### src/rtl/block_config_loader.sv
`default_nettype none
// ============================================================================
// block_config_loader : packs a word stream into MEM_SIZE-bit config images
//                       and pulses a one-hot enable per block, in order.
// Revision 1.0
// ============================================================================
module block_config_loader #(
   parameter int NUM_BLOCKS = 4,
   parameter int MEM_SIZE   = 16,
   parameter int WORD_BITS  = 8
) (
   input  logic                  cclk,
   input  logic                  rst_n,
   input  logic                  start,
   input  logic                  abort,
   input  logic [WORD_BITS-1:0]  in_data,
   input  logic                  in_valid,
   output logic                  in_ready,
   output logic [MEM_SIZE-1:0]   config_out,
   output logic [NUM_BLOCKS-1:0] cen,
   output logic                  busy,
   output logic                  done
);

   localparam int WORDS_PER_BLOCK = MEM_SIZE / WORD_BITS;
   localparam int CNT_W = (WORDS_PER_BLOCK > 1) ? $clog2(WORDS_PER_BLOCK) : 1;
   localparam int IDX_W = (NUM_BLOCKS > 1) ? $clog2(NUM_BLOCKS) : 1;
   localparam logic [CNT_W-1:0] LAST_WORD  = CNT_W'(WORDS_PER_BLOCK - 1);
   localparam logic [IDX_W-1:0] LAST_BLOCK = IDX_W'(NUM_BLOCKS - 1);

   typedef enum logic [1:0] {
      IDLE   = 2'd0,
      SHIFT  = 2'd1,
      COMMIT = 2'd2,
      DONE   = 2'd3
   } state_t;

   state_t           state;
   logic [CNT_W-1:0] word_cnt;
   logic [IDX_W-1:0] block_idx;

   always_ff @(posedge cclk or negedge rst_n) begin
      if (!rst_n) begin
         state      <= IDLE;
         word_cnt   <= '0;
         block_idx  <= '0;
         config_out <= '0;
         cen        <= '0;
         in_ready   <= 1'b0;
         busy       <= 1'b0;
         done       <= 1'b0;
      end else begin
         // cen is a single-cycle pulse; only the last-word transfer raises it
         cen <= '0;
         if (abort) begin
            state     <= IDLE;
            word_cnt  <= '0;
            block_idx <= '0;
            in_ready  <= 1'b0;
            busy      <= 1'b0;
            done      <= 1'b0;
         end else begin
            case (state)
               IDLE, DONE: begin
                  if (start) begin
                     state     <= SHIFT;
                     word_cnt  <= '0;
                     block_idx <= '0;
                     in_ready  <= 1'b1;
                     busy      <= 1'b1;
                     done      <= 1'b0;
                  end
               end
               SHIFT: begin
                  if (in_valid && in_ready) begin
                     for (int k = 0; k < WORDS_PER_BLOCK; k++) begin
                        if (word_cnt == CNT_W'(k))
                           config_out[k*WORD_BITS +: WORD_BITS] <= in_data;
                     end
                     if (word_cnt == LAST_WORD) begin
                        state    <= COMMIT;
                        in_ready <= 1'b0;
                        for (int i = 0; i < NUM_BLOCKS; i++)
                           cen[i] <= (block_idx == IDX_W'(i));
                     end else begin
                        word_cnt <= word_cnt + 1'b1;
                     end
                  end
               end
               COMMIT: begin
                  if (block_idx == LAST_BLOCK) begin
                     state    <= DONE;
                     busy     <= 1'b0;
                     done     <= 1'b1;
                     in_ready <= 1'b0;
                  end else begin
                     state     <= SHIFT;
                     block_idx <= block_idx + 1'b1;
                     word_cnt  <= '0;
                     in_ready  <= 1'b1;
                  end
               end
               default: state <= IDLE;
            endcase
         end
      end
   end

endmodule
`default_nettype wire

### config.mk
export PLATFORM = ihp-sg13g2
export DESIGN_NAME = block_config_loader
export DESIGN_NICKNAME = d
export VERILOG_FILES = /design/src/rtl/block_config_loader.sv
export SDC_FILE = /design/constraint.sdc
export NUM_CORES = 1
export LEC_CHECK = 0
export ABC_CLOCK_PERIOD_IN_PS = 1200
export BUFFER_PORTS_ARGS = -buffer_cell sg13g2_buf_4
export CORE_AREA = 25 25 111 114
export DETAILED_ROUTE_END_ITERATION = 10
export DIE_AREA = 0 0 136 139
export PLACE_DENSITY = 0.54
export SLEW_MARGIN = 10
export SYNTH_ARGS = -nofsm -noshare
export SYNTH_HDL_FRONTEND = slang
export SYNTH_SLANG_ARGS = --single-unit
### constraint.sdc
create_clock -name cclk -period 1.2 [get_ports cclk]
set_clock_uncertainty 0.15 [all_clocks]
set_input_delay 0.12 -clock cclk [delete_from_list [all_inputs] [get_ports cclk]]
set_output_delay 0.12 -clock cclk [all_outputs]
set_load 0.005 [all_outputs]
==> results of run 1 <==
[layout make-up]
class / count / area (µm²) / share of cell area [%]
inverters: 6 / 32.7 / 1.09
clock buffers: 5 / 72.6 / 2.43
multi-input cells: 63 / 742 / 24.8
repair buffers: 56 / 771 / 25.8
flip-flops and latches: 28 / 1370 / 45.9
[cells by family (layout without fill, tap and decap cells)]
kind of cell    Yosys count  count (layout)
simple gates             32              32
flops                    28              28
mux                      16              16
compound gates           15              15
buf+inv                   8              67
[worst max-delay path: stages]
cell and delay (ns):
dlygate4sd3_1 0.36, buf_4 0.10, nor4_2 0.14, buf_4 0.16
mux2_1 0.17
[power by group through the flow]
stage	Clock (mW)	Combinational, mW	Sequential, mW
2_1_floorplan	0	0.131	1.56
3_3_place_gp	0	0.385	1.58
3_5_place_dp	0	0.390	1.58
4_1_cts	0.348	0.418	1.56
5_1_grt	0.382	0.446	1.57
6_report	0.335	0.402	1.56
[sequential cells by signal (all words and copies together) (netlist names)]
name	flops
config_out	16
cen	4
block_idx	2
state	2
busy	1
done	1
in_ready	1
word_cnt	1
[metal layers]
layer | GRT usage [%] | vias up | part of all wire (%)
Metal5 | 0 | - | 0
Metal3 | 5.83 | 23 | 48
Metal2 | 7.78 | 416 | 50
Metal1 | - | 492 | -
Metal4 | 0 | 0 | 2.2
[path summary, 6_finish.rpt]
check | to | cells past startpoint | start
setup / recovery | config_out[5]$_DFFE_PN0P_ | 5 | abort
hold / removal | word_cnt$_DFFE_PN0P_ | 5 | in_valid
setup reg to reg | config_out[5]$_DFFE_PN0P_ | 4 | state[1]$_DFFE_PN0P_
hold reg to reg | busy$_DFFE_PN0P_ | 2 | busy$_DFFE_PN0P_
max in group asynchronous | config_out[8]$_DFFE_PN0P_ | 3 | rst_n
min in group asynchronous | busy$_DFFE_PN0P_ | 2 | rst_n
[layout by cell type, fill, tap and decap left out, drive strengths merged]
cell         count
nand2            7
nand4            2
nor4             1
o21ai            2
a221oi           1
and3             1
buf             50
nor2             3
and2             2
nor3             7
a22oi            1
nor2b            1
a21oi           10
nand2b           3
nand3            5
mux2            16
inv              6
a21o             1
dfrbpq          28
dlygate4sd3     11
[repair_timing]
item / CTS / global route
setup endpoints to repair: 0 / 9
gates resized for setup: 0 / 2
endpoints found under the hold margin: 22 / 0
hold buffers: 11 / 0
[metrics by stage]
stage | power, mW | cell area (µm²) | instances | hold slack [ns]
floorplan | 1.69 | 2160 | 99 | 0.0670
global placement | 1.96 | 2730 | 142 | 0.142
detailed placement | 1.97 | 2730 | 142 | 0.144
CTS | 2.32 | 2980 | 158 | 0.0667
global route | 2.40 | 2990 | 158 | 0.0792
finish | 2.29 | 2990 | 158 | 0.0762
==> flow_metrics.env, run 1 <==
export IMPL_cts_buffer_depth=2
export IMPL_p_comb_share_pct=17.5
export IMPL_r2r_slack_ns=0.08
export IMPL_drive_gt1_share_pct=29.1
export IMPL_tightestPinTransition_ns=0.195
export IMPL_dp_hpwl_um=3640
export IMPL_numPortBuffers=35
export IMPL_std_cell_rows=23
export IMPL_drt_iter0_markers=46
export IMPL_slew_headroom_pct=92.2
export IMPL_hold_class="input pin to flip-flop"
export IMPL_crit_type="input pin to flip-flop"
export IMPL_start_util_pct=29.1
export IMPL_ys_flop_type="dfrbpq_1"
export IMPL_fillers=442
export IMPL_setup_viol=0
export IMPL_cts_setup_buffers=0
export IMPL_yosysWarnings=1
export IMPL_status="complete, no violations"
export IMPL_end_kind="flip-flop"
export IMPL_drv_fanout=0
export IMPL_period_share_pct=93.8
export IMPL_synth_compound_area_share_pct=6.79
export IMPL_ys_types=22
export IMPL_vdd_drop_max_uv=4510
export IMPL_start_kind="input pin"
export IMPL_metal2_length_um=2170
export IMPL_tapCellCount=0
export IMPL_synthTopCellsByCount="dfrbpq_1, mux2_1, a21oi_1, nand2_1"
export IMPL_fin_setup_tns_ns=0
export IMPL_cts_made_buffers=5
export IMPL_wl_metal4_um=96
export IMPL_fin_util_pct=40.3
export IMPL_firstDrtPassIters=4
export IMPL_powerDensity_nw_per_um2=767
export IMPL_yosys_area_share_simple_pct=14.1
export IMPL_overflow=0
export IMPL_wl_metal3_um=2110
export IMPL_cts_max_level=2
export IMPL_yosysTopAreaCell="dfrbpq_1"
export IMPL_max_freq_mhz=889
export IMPL_die_h_um=139
export IMPL_layout_min_cycle_time_ns=1.13
export IMPL_cts_reportedPaths_clkPinSlew_ns=0.05
export IMPL_drtAntennaViolNets=0
export IMPL_power_leakage_nw=299
export IMPL_grt_pass1_wl_um=6700
export IMPL_ios=36
export IMPL_grt_max_degree=9
export IMPL_ys_ff_latch=28
export IMPL_core_area_um2=7430
export IMPL_syn_inst=99
export IMPL_die_width_um=136
export IMPL_cp_max_fo=8
export IMPL_maxCapViolCount=0
export IMPL_vias=931
export IMPL_diodes=0
export IMPL_synth_top_area_share_pct=63.4
export IMPL_synth_most_common_cell="dfrbpq_1"
export IMPL_syn_nets=112
export IMPL_syn_avg_cell_area_um2=21.8
export IMPL_grt_pass1_vias=1001
export IMPL_p_sw_share_pct=16.9
export IMPL_drc=0
export IMPL_cts_tree="done"
export IMPL_area_growth_pct=38.3
export IMPL_crit_arrival_ns=1.05
export IMPL_required_ns=1.13
export IMPL_nets=173
export IMPL_synthXorXnorAreaFrac_pct=0
export IMPL_dp_slack_ns=0.0600
export IMPL_netlist_top_cells_area="dfrbpq_1, mux2_1, a21oi_1, nor3_1, nand2_1"
export IMPL_grtUsageTotal_pct=3.36
export IMPL_dieArea_um2=18900
export IMPL_drt_total_wl_um=4380
export IMPL_drv_slew=0
export IMPL_final_hold_viol_count=0
export IMPL_gp_congestion=0.509
export IMPL_setup_ws_ns=0.0749
export IMPL_cts_sinks=28
export IMPL_viasPerCell=5.89
export IMPL_clk_latency_ns=0.19
export IMPL_muxShareOfSynthArea_pct=13.4
export IMPL_synth_comb_area_leader="simple AND/OR/NAND/NOR gates"
export IMPL_p_clk_share_pct=14.6
export IMPL_syn_area_um2=2160
export IMPL_pwr_share_seq_pct=67.9
export IMPL_rsz0062_at_grt="false"
export IMPL_cts_root_buf="buf_4"
export IMPL_wire_per_inst_um=27.7
export IMPL_power_switching_uw=387
export IMPL_intPower_mw=1.91
export IMPL_synth_seq_area_share_pct=63.4
export IMPL_antenna_found_initial=0
Note: power is estimated with default switching activity, not from simulation.
==> inputs of run 2 (changes only) <==
Settings changed: CELL_PAD_IN_SITES_DETAIL_PLACEMENT set to 0, CELL_PAD_IN_SITES_GLOBAL_PLACEMENT set to 1, PLACE_DENSITY 0.54 to 0.64.
==> run 2 against run 1 <==
Compared with the run above: combinational power grew 4%; sequential share of layout area is essentially flat; clock power is essentially flat; global-route usage shrank 0.069 points; critical path depth shrank 1; core utilization is essentially flat; register-to-register slack gained 0.03 ns; critical endpoint is now config_out[0]$_DFFE_PN0P_.
==> flow_metrics.env, run 2 (same netlist as run 1, synthesis figures left out) <==
export IMPL_grt_use_metal4_pct=0
export IMPL_cp_max_fo=5
export IMPL_cts_root_buf="buf_4"
export IMPL_hold_start="abort"
export IMPL_tapCellCount=0
export IMPL_drv_slew=0
export IMPL_reg_top3="config_out: 16 flops, cen: 4 flops"
export IMPL_std_cell_rows=23
export IMPL_cts_max_level=2
export IMPL_grt_pass1_wl_um=6640
export IMPL_rsz0062_at_grt="false"
export IMPL_start_kind="flip-flop"
export IMPL_max_freq_mhz=914
export IMPL_status="complete, no violations"
export IMPL_largest_reg_flops=16
export IMPL_drt_iter0_markers=52
export IMPL_cts_sinks=28
export IMPL_use_metal3_pct=6.43
export IMPL_viasPerCell=5.83
export IMPL_layout_min_cycle_time_ns=1.09
export IMPL_overflow=0
export IMPL_worst_r2r_endpoint="config_out[0]$_DFFE_PN0P_"
export IMPL_cts_setup_buffers=0
export IMPL_final_cell_mix="buf_4, dfrbpq_1, mux2_1"
export IMPL_drt_total_wl_um=4400
export IMPL_grtUsagemetal2_pct=6.73
export IMPL_ios=36
export IMPL_fin_setup_tns_ns=0
export IMPL_cts_reportedPaths_clkPinSlew_ns=0.05
export IMPL_core_area_um2=7430
export IMPL_cts_tree="done"
export IMPL_vdd_drop_max_uv=2990
export IMPL_min_path_cells=3
export IMPL_nets=174
export IMPL_wire_per_inst_um=27.7
export IMPL_max_stage_delay_ns=0.23
export IMPL_power_leakage_nw=298
export IMPL_grt_pass1_vias=1043
export IMPL_area_growth_pct=38.3
export IMPL_cts_buffer_depth=2
export IMPL_dp_slack_ns=0.0647
export IMPL_final_hold_viol_count=0
export IMPL_powerDensity_nw_per_um2=769
export IMPL_place_area_um2=2740
export IMPL_vias=927
export IMPL_dp_hpwl_um=3540
export IMPL_drc=0
export IMPL_timing_rr_start="in_ready$_DFFE_PN0P_"
export IMPL_clk_latency_ns=0.20
export IMPL_top_usage_layer="Metal2"
export IMPL_grtUsageTotal_pct=3.29
export IMPL_die_h_um=139
export IMPL_diodes=0
export IMPL_cp_slowest_cell="dfrbpq_1"
export IMPL_grt_max_degree=9
export IMPL_whs_ns=0.0377
export IMPL_hold_class="input pin to flip-flop"
export IMPL_final_common_cell="buf_4"
export IMPL_drive_gt1_share_pct=28.9
export IMPL_die_width_um=136
export IMPL_numPortBuffers=35
export IMPL_stdcell_area_um2=2990
export IMPL_cts_made_buffers=5
export IMPL_tightestPinTransition_ns=0.222
export IMPL_r2r_slack_ns=0.11
export IMPL_maxCapViolCount=0
export IMPL_dieArea_um2=18900
export IMPL_start_util_pct=29.1
export IMPL_drv_fanout=0
export IMPL_gp_congestion=0.512
export IMPL_hold_path_end="block_idx[1]$_DFFE_PN0P_"
export IMPL_rr_worst_depth=4
export IMPL_setup_ws_ns=0.106
export IMPL_antenna_found_initial=0
export IMPL_drtAntennaViolNets=0
export IMPL_end_kind="flip-flop"
export IMPL_firstDrtPassIters=4
export IMPL_path_cells="nand2_1 > nor4_2 > buf_1 > mux2_1"
export IMPL_top_register="config_out"
export IMPL_required_ns=1.13
export IMPL_crit_type="flip-flop to flip-flop"
export IMPL_period_share_pct=91.2
export IMPL_setup_viol=0
export IMPL_slew_headroom_pct=91.1
export IMPL_crit_arrival_ns=1.03
-- run 2: worst max-delay path by stage --
stage	endpoint	startpoint	cells past startpoint
finish	config_out[0]$_DFFE_PN0P_	in_ready$_DFFE_PN0P_	4
global route	config_out[14]$_DFFE_PN0P_	in_ready$_DFFE_PN0P_	4
CTS	config_out[2]$_DFFE_PN0P_	in_ready$_DFFE_PN0P_	4
detailed placement	config_out[2]$_DFFE_PN0P_	in_ready$_DFFE_PN0P_	4
global placement	config_out[2]$_DFFE_PN0P_	in_ready$_DFFE_PN0P_	4
floorplan	config_out[0]$_DFFE_PN0P_	state[1]$_DFFE_PN0P_	3
-- run 2: report_power, final --
part | switching, mW | internal (mW) | total [mW]
Combinational | 0.146 | 0.272 | 0.417
Sequential | 0.0623 | 1.48 | 1.55
Clock | 0.183 | 0.154 | 0.337
-- run 2: metrics by stage --
stage | instances | utilization (%) | power (mW)
floorplan | 99 | - | 1.69
global placement | 143 | 36.9 | 1.96
detailed placement | 143 | 36.9 | 1.96
CTS | 159 | 40.3 | 2.32
global route | 159 | 40.3 | 2.40
finish | 159 | 40.3 | 2.30
-- run 2: timing repair --
item                                   4_1_cts  5_1_grt
setup endpoints to repair                    0        5
resized for setup                            0        1
hold buffers                                11        0
endpoints found under the hold margin       23        0
-- run 2: layer usage --
layer,wire length [µm],part of all wire [%],vias to the layer above
Metal5,0,0,-
Metal4,14,0.32,0
Metal3,2350,53,6
Metal2,2030,46,424
Metal1,-,-,497
-- run 2: worst max-delay path, delay by kind of cell, from the launching register on --
kind	cells	cell delay, ns
buffers and inverters	1	0.16
and+or+nand+nor	2	0.26
DFF	1	0.23
muxes	1	0.19
-- run 2: cell type report --
type	count	area, µm²
fill	451	4440
sequential	28	1370
timing repair buffer	57	773
multi-input combinational	63	742
clock buffer	5	72.6
inverter	6	32.7
==> inputs of run 3 (changes only) <==
--- a/config.mk
+++ b/config.mk
@@ -11,5 +11,5 @@
 export CELL_PAD_IN_SITES_GLOBAL_PLACEMENT = 1
-export CORE_AREA = 25 25 111 114
+export CORE_AREA = 18 18 104 107
 export DETAILED_ROUTE_END_ITERATION = 10
-export DIE_AREA = 0 0 136 139
+export DIE_AREA = 0 0 122 125
 export PLACE_DENSITY = 0.64
==> constraint.sdc (replaced) <==
create_clock -name cclk -period 1.2 [get_ports cclk]
set_clock_uncertainty 0.15 [all_clocks]
set_input_delay 0.18 -clock cclk [delete_from_list [all_inputs] [get_ports cclk]]
set_output_delay 0.18 -clock cclk [all_outputs]
set_load 0.005 [all_outputs]
==> run 3 against run 2 <==
Compared with the run above: clock power is 2% higher; maximum frequency down 2.7%; via count down 1.2%; critical path depth did not move; non-clock buffer count shrank 11; wire length fell by 6.3%; final cell count down 6.9%; register-to-register slack worse by 0.03 ns; global-route usage is 0.63 points higher; sequential share of layout area grew 2.7 points; die area down 19%.
==> flow_metrics.env, run 3 (same netlist as run 1, synthesis figures left out) <==
export IMPL_timing_rr_start="state[1]$_DFFE_PN0P_"
export IMPL_slew_headroom_pct=90.8
export IMPL_p_sw_share_pct=17.0
export IMPL_drtAntennaViolNets=0
export IMPL_pwr_share_seq_pct=68.1
export IMPL_r2r_slack_ns=0.08
export IMPL_rr_worst_depth=4
export IMPL_diodes=0
export IMPL_multiInputGateArea_um2=742
export IMPL_drv_slew=0
export IMPL_fillers=472
export IMPL_hold_path_end="config_out[15]$_DFFE_PN0P_"
export IMPL_drt_iter0_markers=29
export IMPL_maxCapViolCount=0
export IMPL_viasPerCell=6.19
export IMPL_grt_pass1_wl_um=6550
export IMPL_grt_use_metal4_pct=0
export IMPL_rsz0062_at_grt="false"
export IMPL_regArea_um2=1370
export IMPL_cts_max_level=2
export IMPL_vdd_drop_max_uv=2890
export IMPL_nets=163
export IMPL_std_cell_rows=23
export IMPL_grtUsagemetal2_pct=8.13
export IMPL_antenna_found_initial=0
export IMPL_grt_pass1_vias=1029
export IMPL_dieArea_um2=15300
export IMPL_intPower_mw=1.89
export IMPL_start_util_pct=29.1
export IMPL_clk_latency_ns=0.20
export IMPL_tightestPinTransition_ns=0.230
export IMPL_p_clk_share_pct=15.1
export IMPL_cts_root_buf="buf_4"
export IMPL_cts_sinks=28
export IMPL_area_growth_pct=30.7
export IMPL_grt_max_degree=9
export IMPL_drv_fanout=0
export IMPL_tapCellCount=0
export IMPL_setup_viol=0
export IMPL_reg_top3="config_out: 16 flops, cen: 4 flops"
export IMPL_die_width_um=122
export IMPL_cts_reportedPaths_clkPinSlew_ns=0.05
export IMPL_fin_util_pct=38.1
export IMPL_cts_buffer_depth=2
export IMPL_cp_max_fo=8
export IMPL_hold_start="in_data[7]"
export IMPL_wire_per_inst_um=27.8
export IMPL_start_kind="flip-flop"
export IMPL_core_area_um2=7430
export IMPL_max_freq_mhz=889
export IMPL_p_comb_share_pct=16.8
export IMPL_power_leakage_nw=303
export IMPL_period_share_pct=93.7
export IMPL_use_metal3_pct=7.57
export IMPL_drt_total_wl_um=4120
export IMPL_drc=0
export IMPL_top_register="config_out"
export IMPL_required_ns=1.13
export IMPL_cts_tree="done"
export IMPL_final_common_cell="buf_4"
export IMPL_die_h_um=125
export IMPL_numPortBuffers=35
export IMPL_firstDrtPassIters=4
export IMPL_grtUsageTotal_pct=3.92
export IMPL_final_hold_viol_count=0
export IMPL_cts_setup_buffers=0
export IMPL_fin_setup_tns_ns=0
export IMPL_ios=36
export IMPL_layout_min_cycle_time_ns=1.12
export IMPL_worst_r2r_endpoint="config_out[0]$_DFFE_PN0P_"
export IMPL_p_total_mw=2.28
export IMPL_min_path_cells=2
export IMPL_end_kind="flip-flop"
export IMPL_vias=916
export IMPL_largest_reg_flops=16
export IMPL_cts_made_buffers=5
export IMPL_crit_arrival_ns=1.05
export IMPL_status="complete, no violations"
export IMPL_dp_hpwl_um=3310
export IMPL_top_usage_layer="Metal2"
export IMPL_hold_class="input pin to flip-flop"
export IMPL_gp_congestion=0.475
export IMPL_final_cell_mix="buf_4, dfrbpq_1, mux2_1"
export IMPL_power_switching_uw=387
export IMPL_drive_gt1_share_pct=31.1
export IMPL_crit_type="flip-flop to flip-flop"
export IMPL_powerDensity_nw_per_um2=806
export IMPL_overflow=0
run 3: layout make-up:
cell class / instances / share of cell area (%)
Multi-Input combinational cell: 63 / 26.3
Sequential cell: 28 / 48.6
Timing Repair Buffer: 46 / 21.4
Inverter: 6 / 1.16
Clock buffer: 5 / 2.57
run 3: what timing repair did:
| item | 4_1_cts | 5_1_grt |
|---|---|---|
| setup endpoints to repair | 0 | 8 |
| endpoints found under the hold margin | 3 | 0 |
| hold buffers | 1 | 0 |
| resized for setup | 0 | 2 |
run 3: worst max path at each step:
stage | depth (start not counted) | from | slack (ns) | end
after floorplan | 3 | state[1]$_DFFE_PN0P_ | 0.01 | config_out[0]$_DFFE_PN0P_
after global placement | 5 | in_valid | 0.11 | config_out[13]$_DFFE_PN0P_
after detailed placement | 4 | state[0]$_DFFE_PN0P_ | 0.06 | config_out[3]$_DFFE_PN0P_
after CTS | 4 | state[0]$_DFFE_PN0P_ | 0.03 | config_out[0]$_DFFE_PN0P_
after global routing | 4 | state[1]$_DFFE_PN0P_ | 0.0001 | config_out[0]$_DFFE_PN0P_
final | 4 | state[1]$_DFFE_PN0P_ | 0.08 | config_out[0]$_DFFE_PN0P_
run 3: power by group through the flow:
| stage | clock [mW] | sequential, mW | combinational, mW |
|---|---|---|---|
| after floorplan | 0 | 1.56 | 0.131 |
| after global placement | 0 | 1.58 | 0.378 |
| after detailed placement | 0 | 1.57 | 0.386 |
| after CTS | 0.360 | 1.55 | 0.392 |
| after global routing | 0.392 | 1.57 | 0.419 |
| final | 0.344 | 1.55 | 0.382 |
run 3: critical path, cell delays in order (launching register included):
cell	delay, ns
dfrbpq_1	0.23
nand2b_2	0.17
nor4_2	0.11
buf_4	0.17
mux2_1	0.17
run 3: stage by stage:
| step | hold WS [ns] | cells | setup slack [ns] | cell area [µm²] |
|---|---|---|---|---|
| final | 0.0253 | 148 | 0.0756 | 2830 |
| after global routing | 0.0104 | 148 | 0.0000969 | 2830 |
| after CTS | 0.0166 | 148 | 0.0312 | 2820 |
| after detailed placement | 0.156 | 142 | 0.0570 | 2730 |
| after global placement | 0.152 | 142 | 0.113 | 2730 |
| after floorplan | 0.127 | 99 | 0.0111 | 2160 |
run 3: metal layers:
| layer | vias up | wire, µm |
|---|---|---|
| Metal5 | - | 0 |
| Metal4 | 0 | 48 |
| Metal3 | 9 | 2220 |
| Metal2 | 435 | 1850 |
| Metal1 | 472 | - |
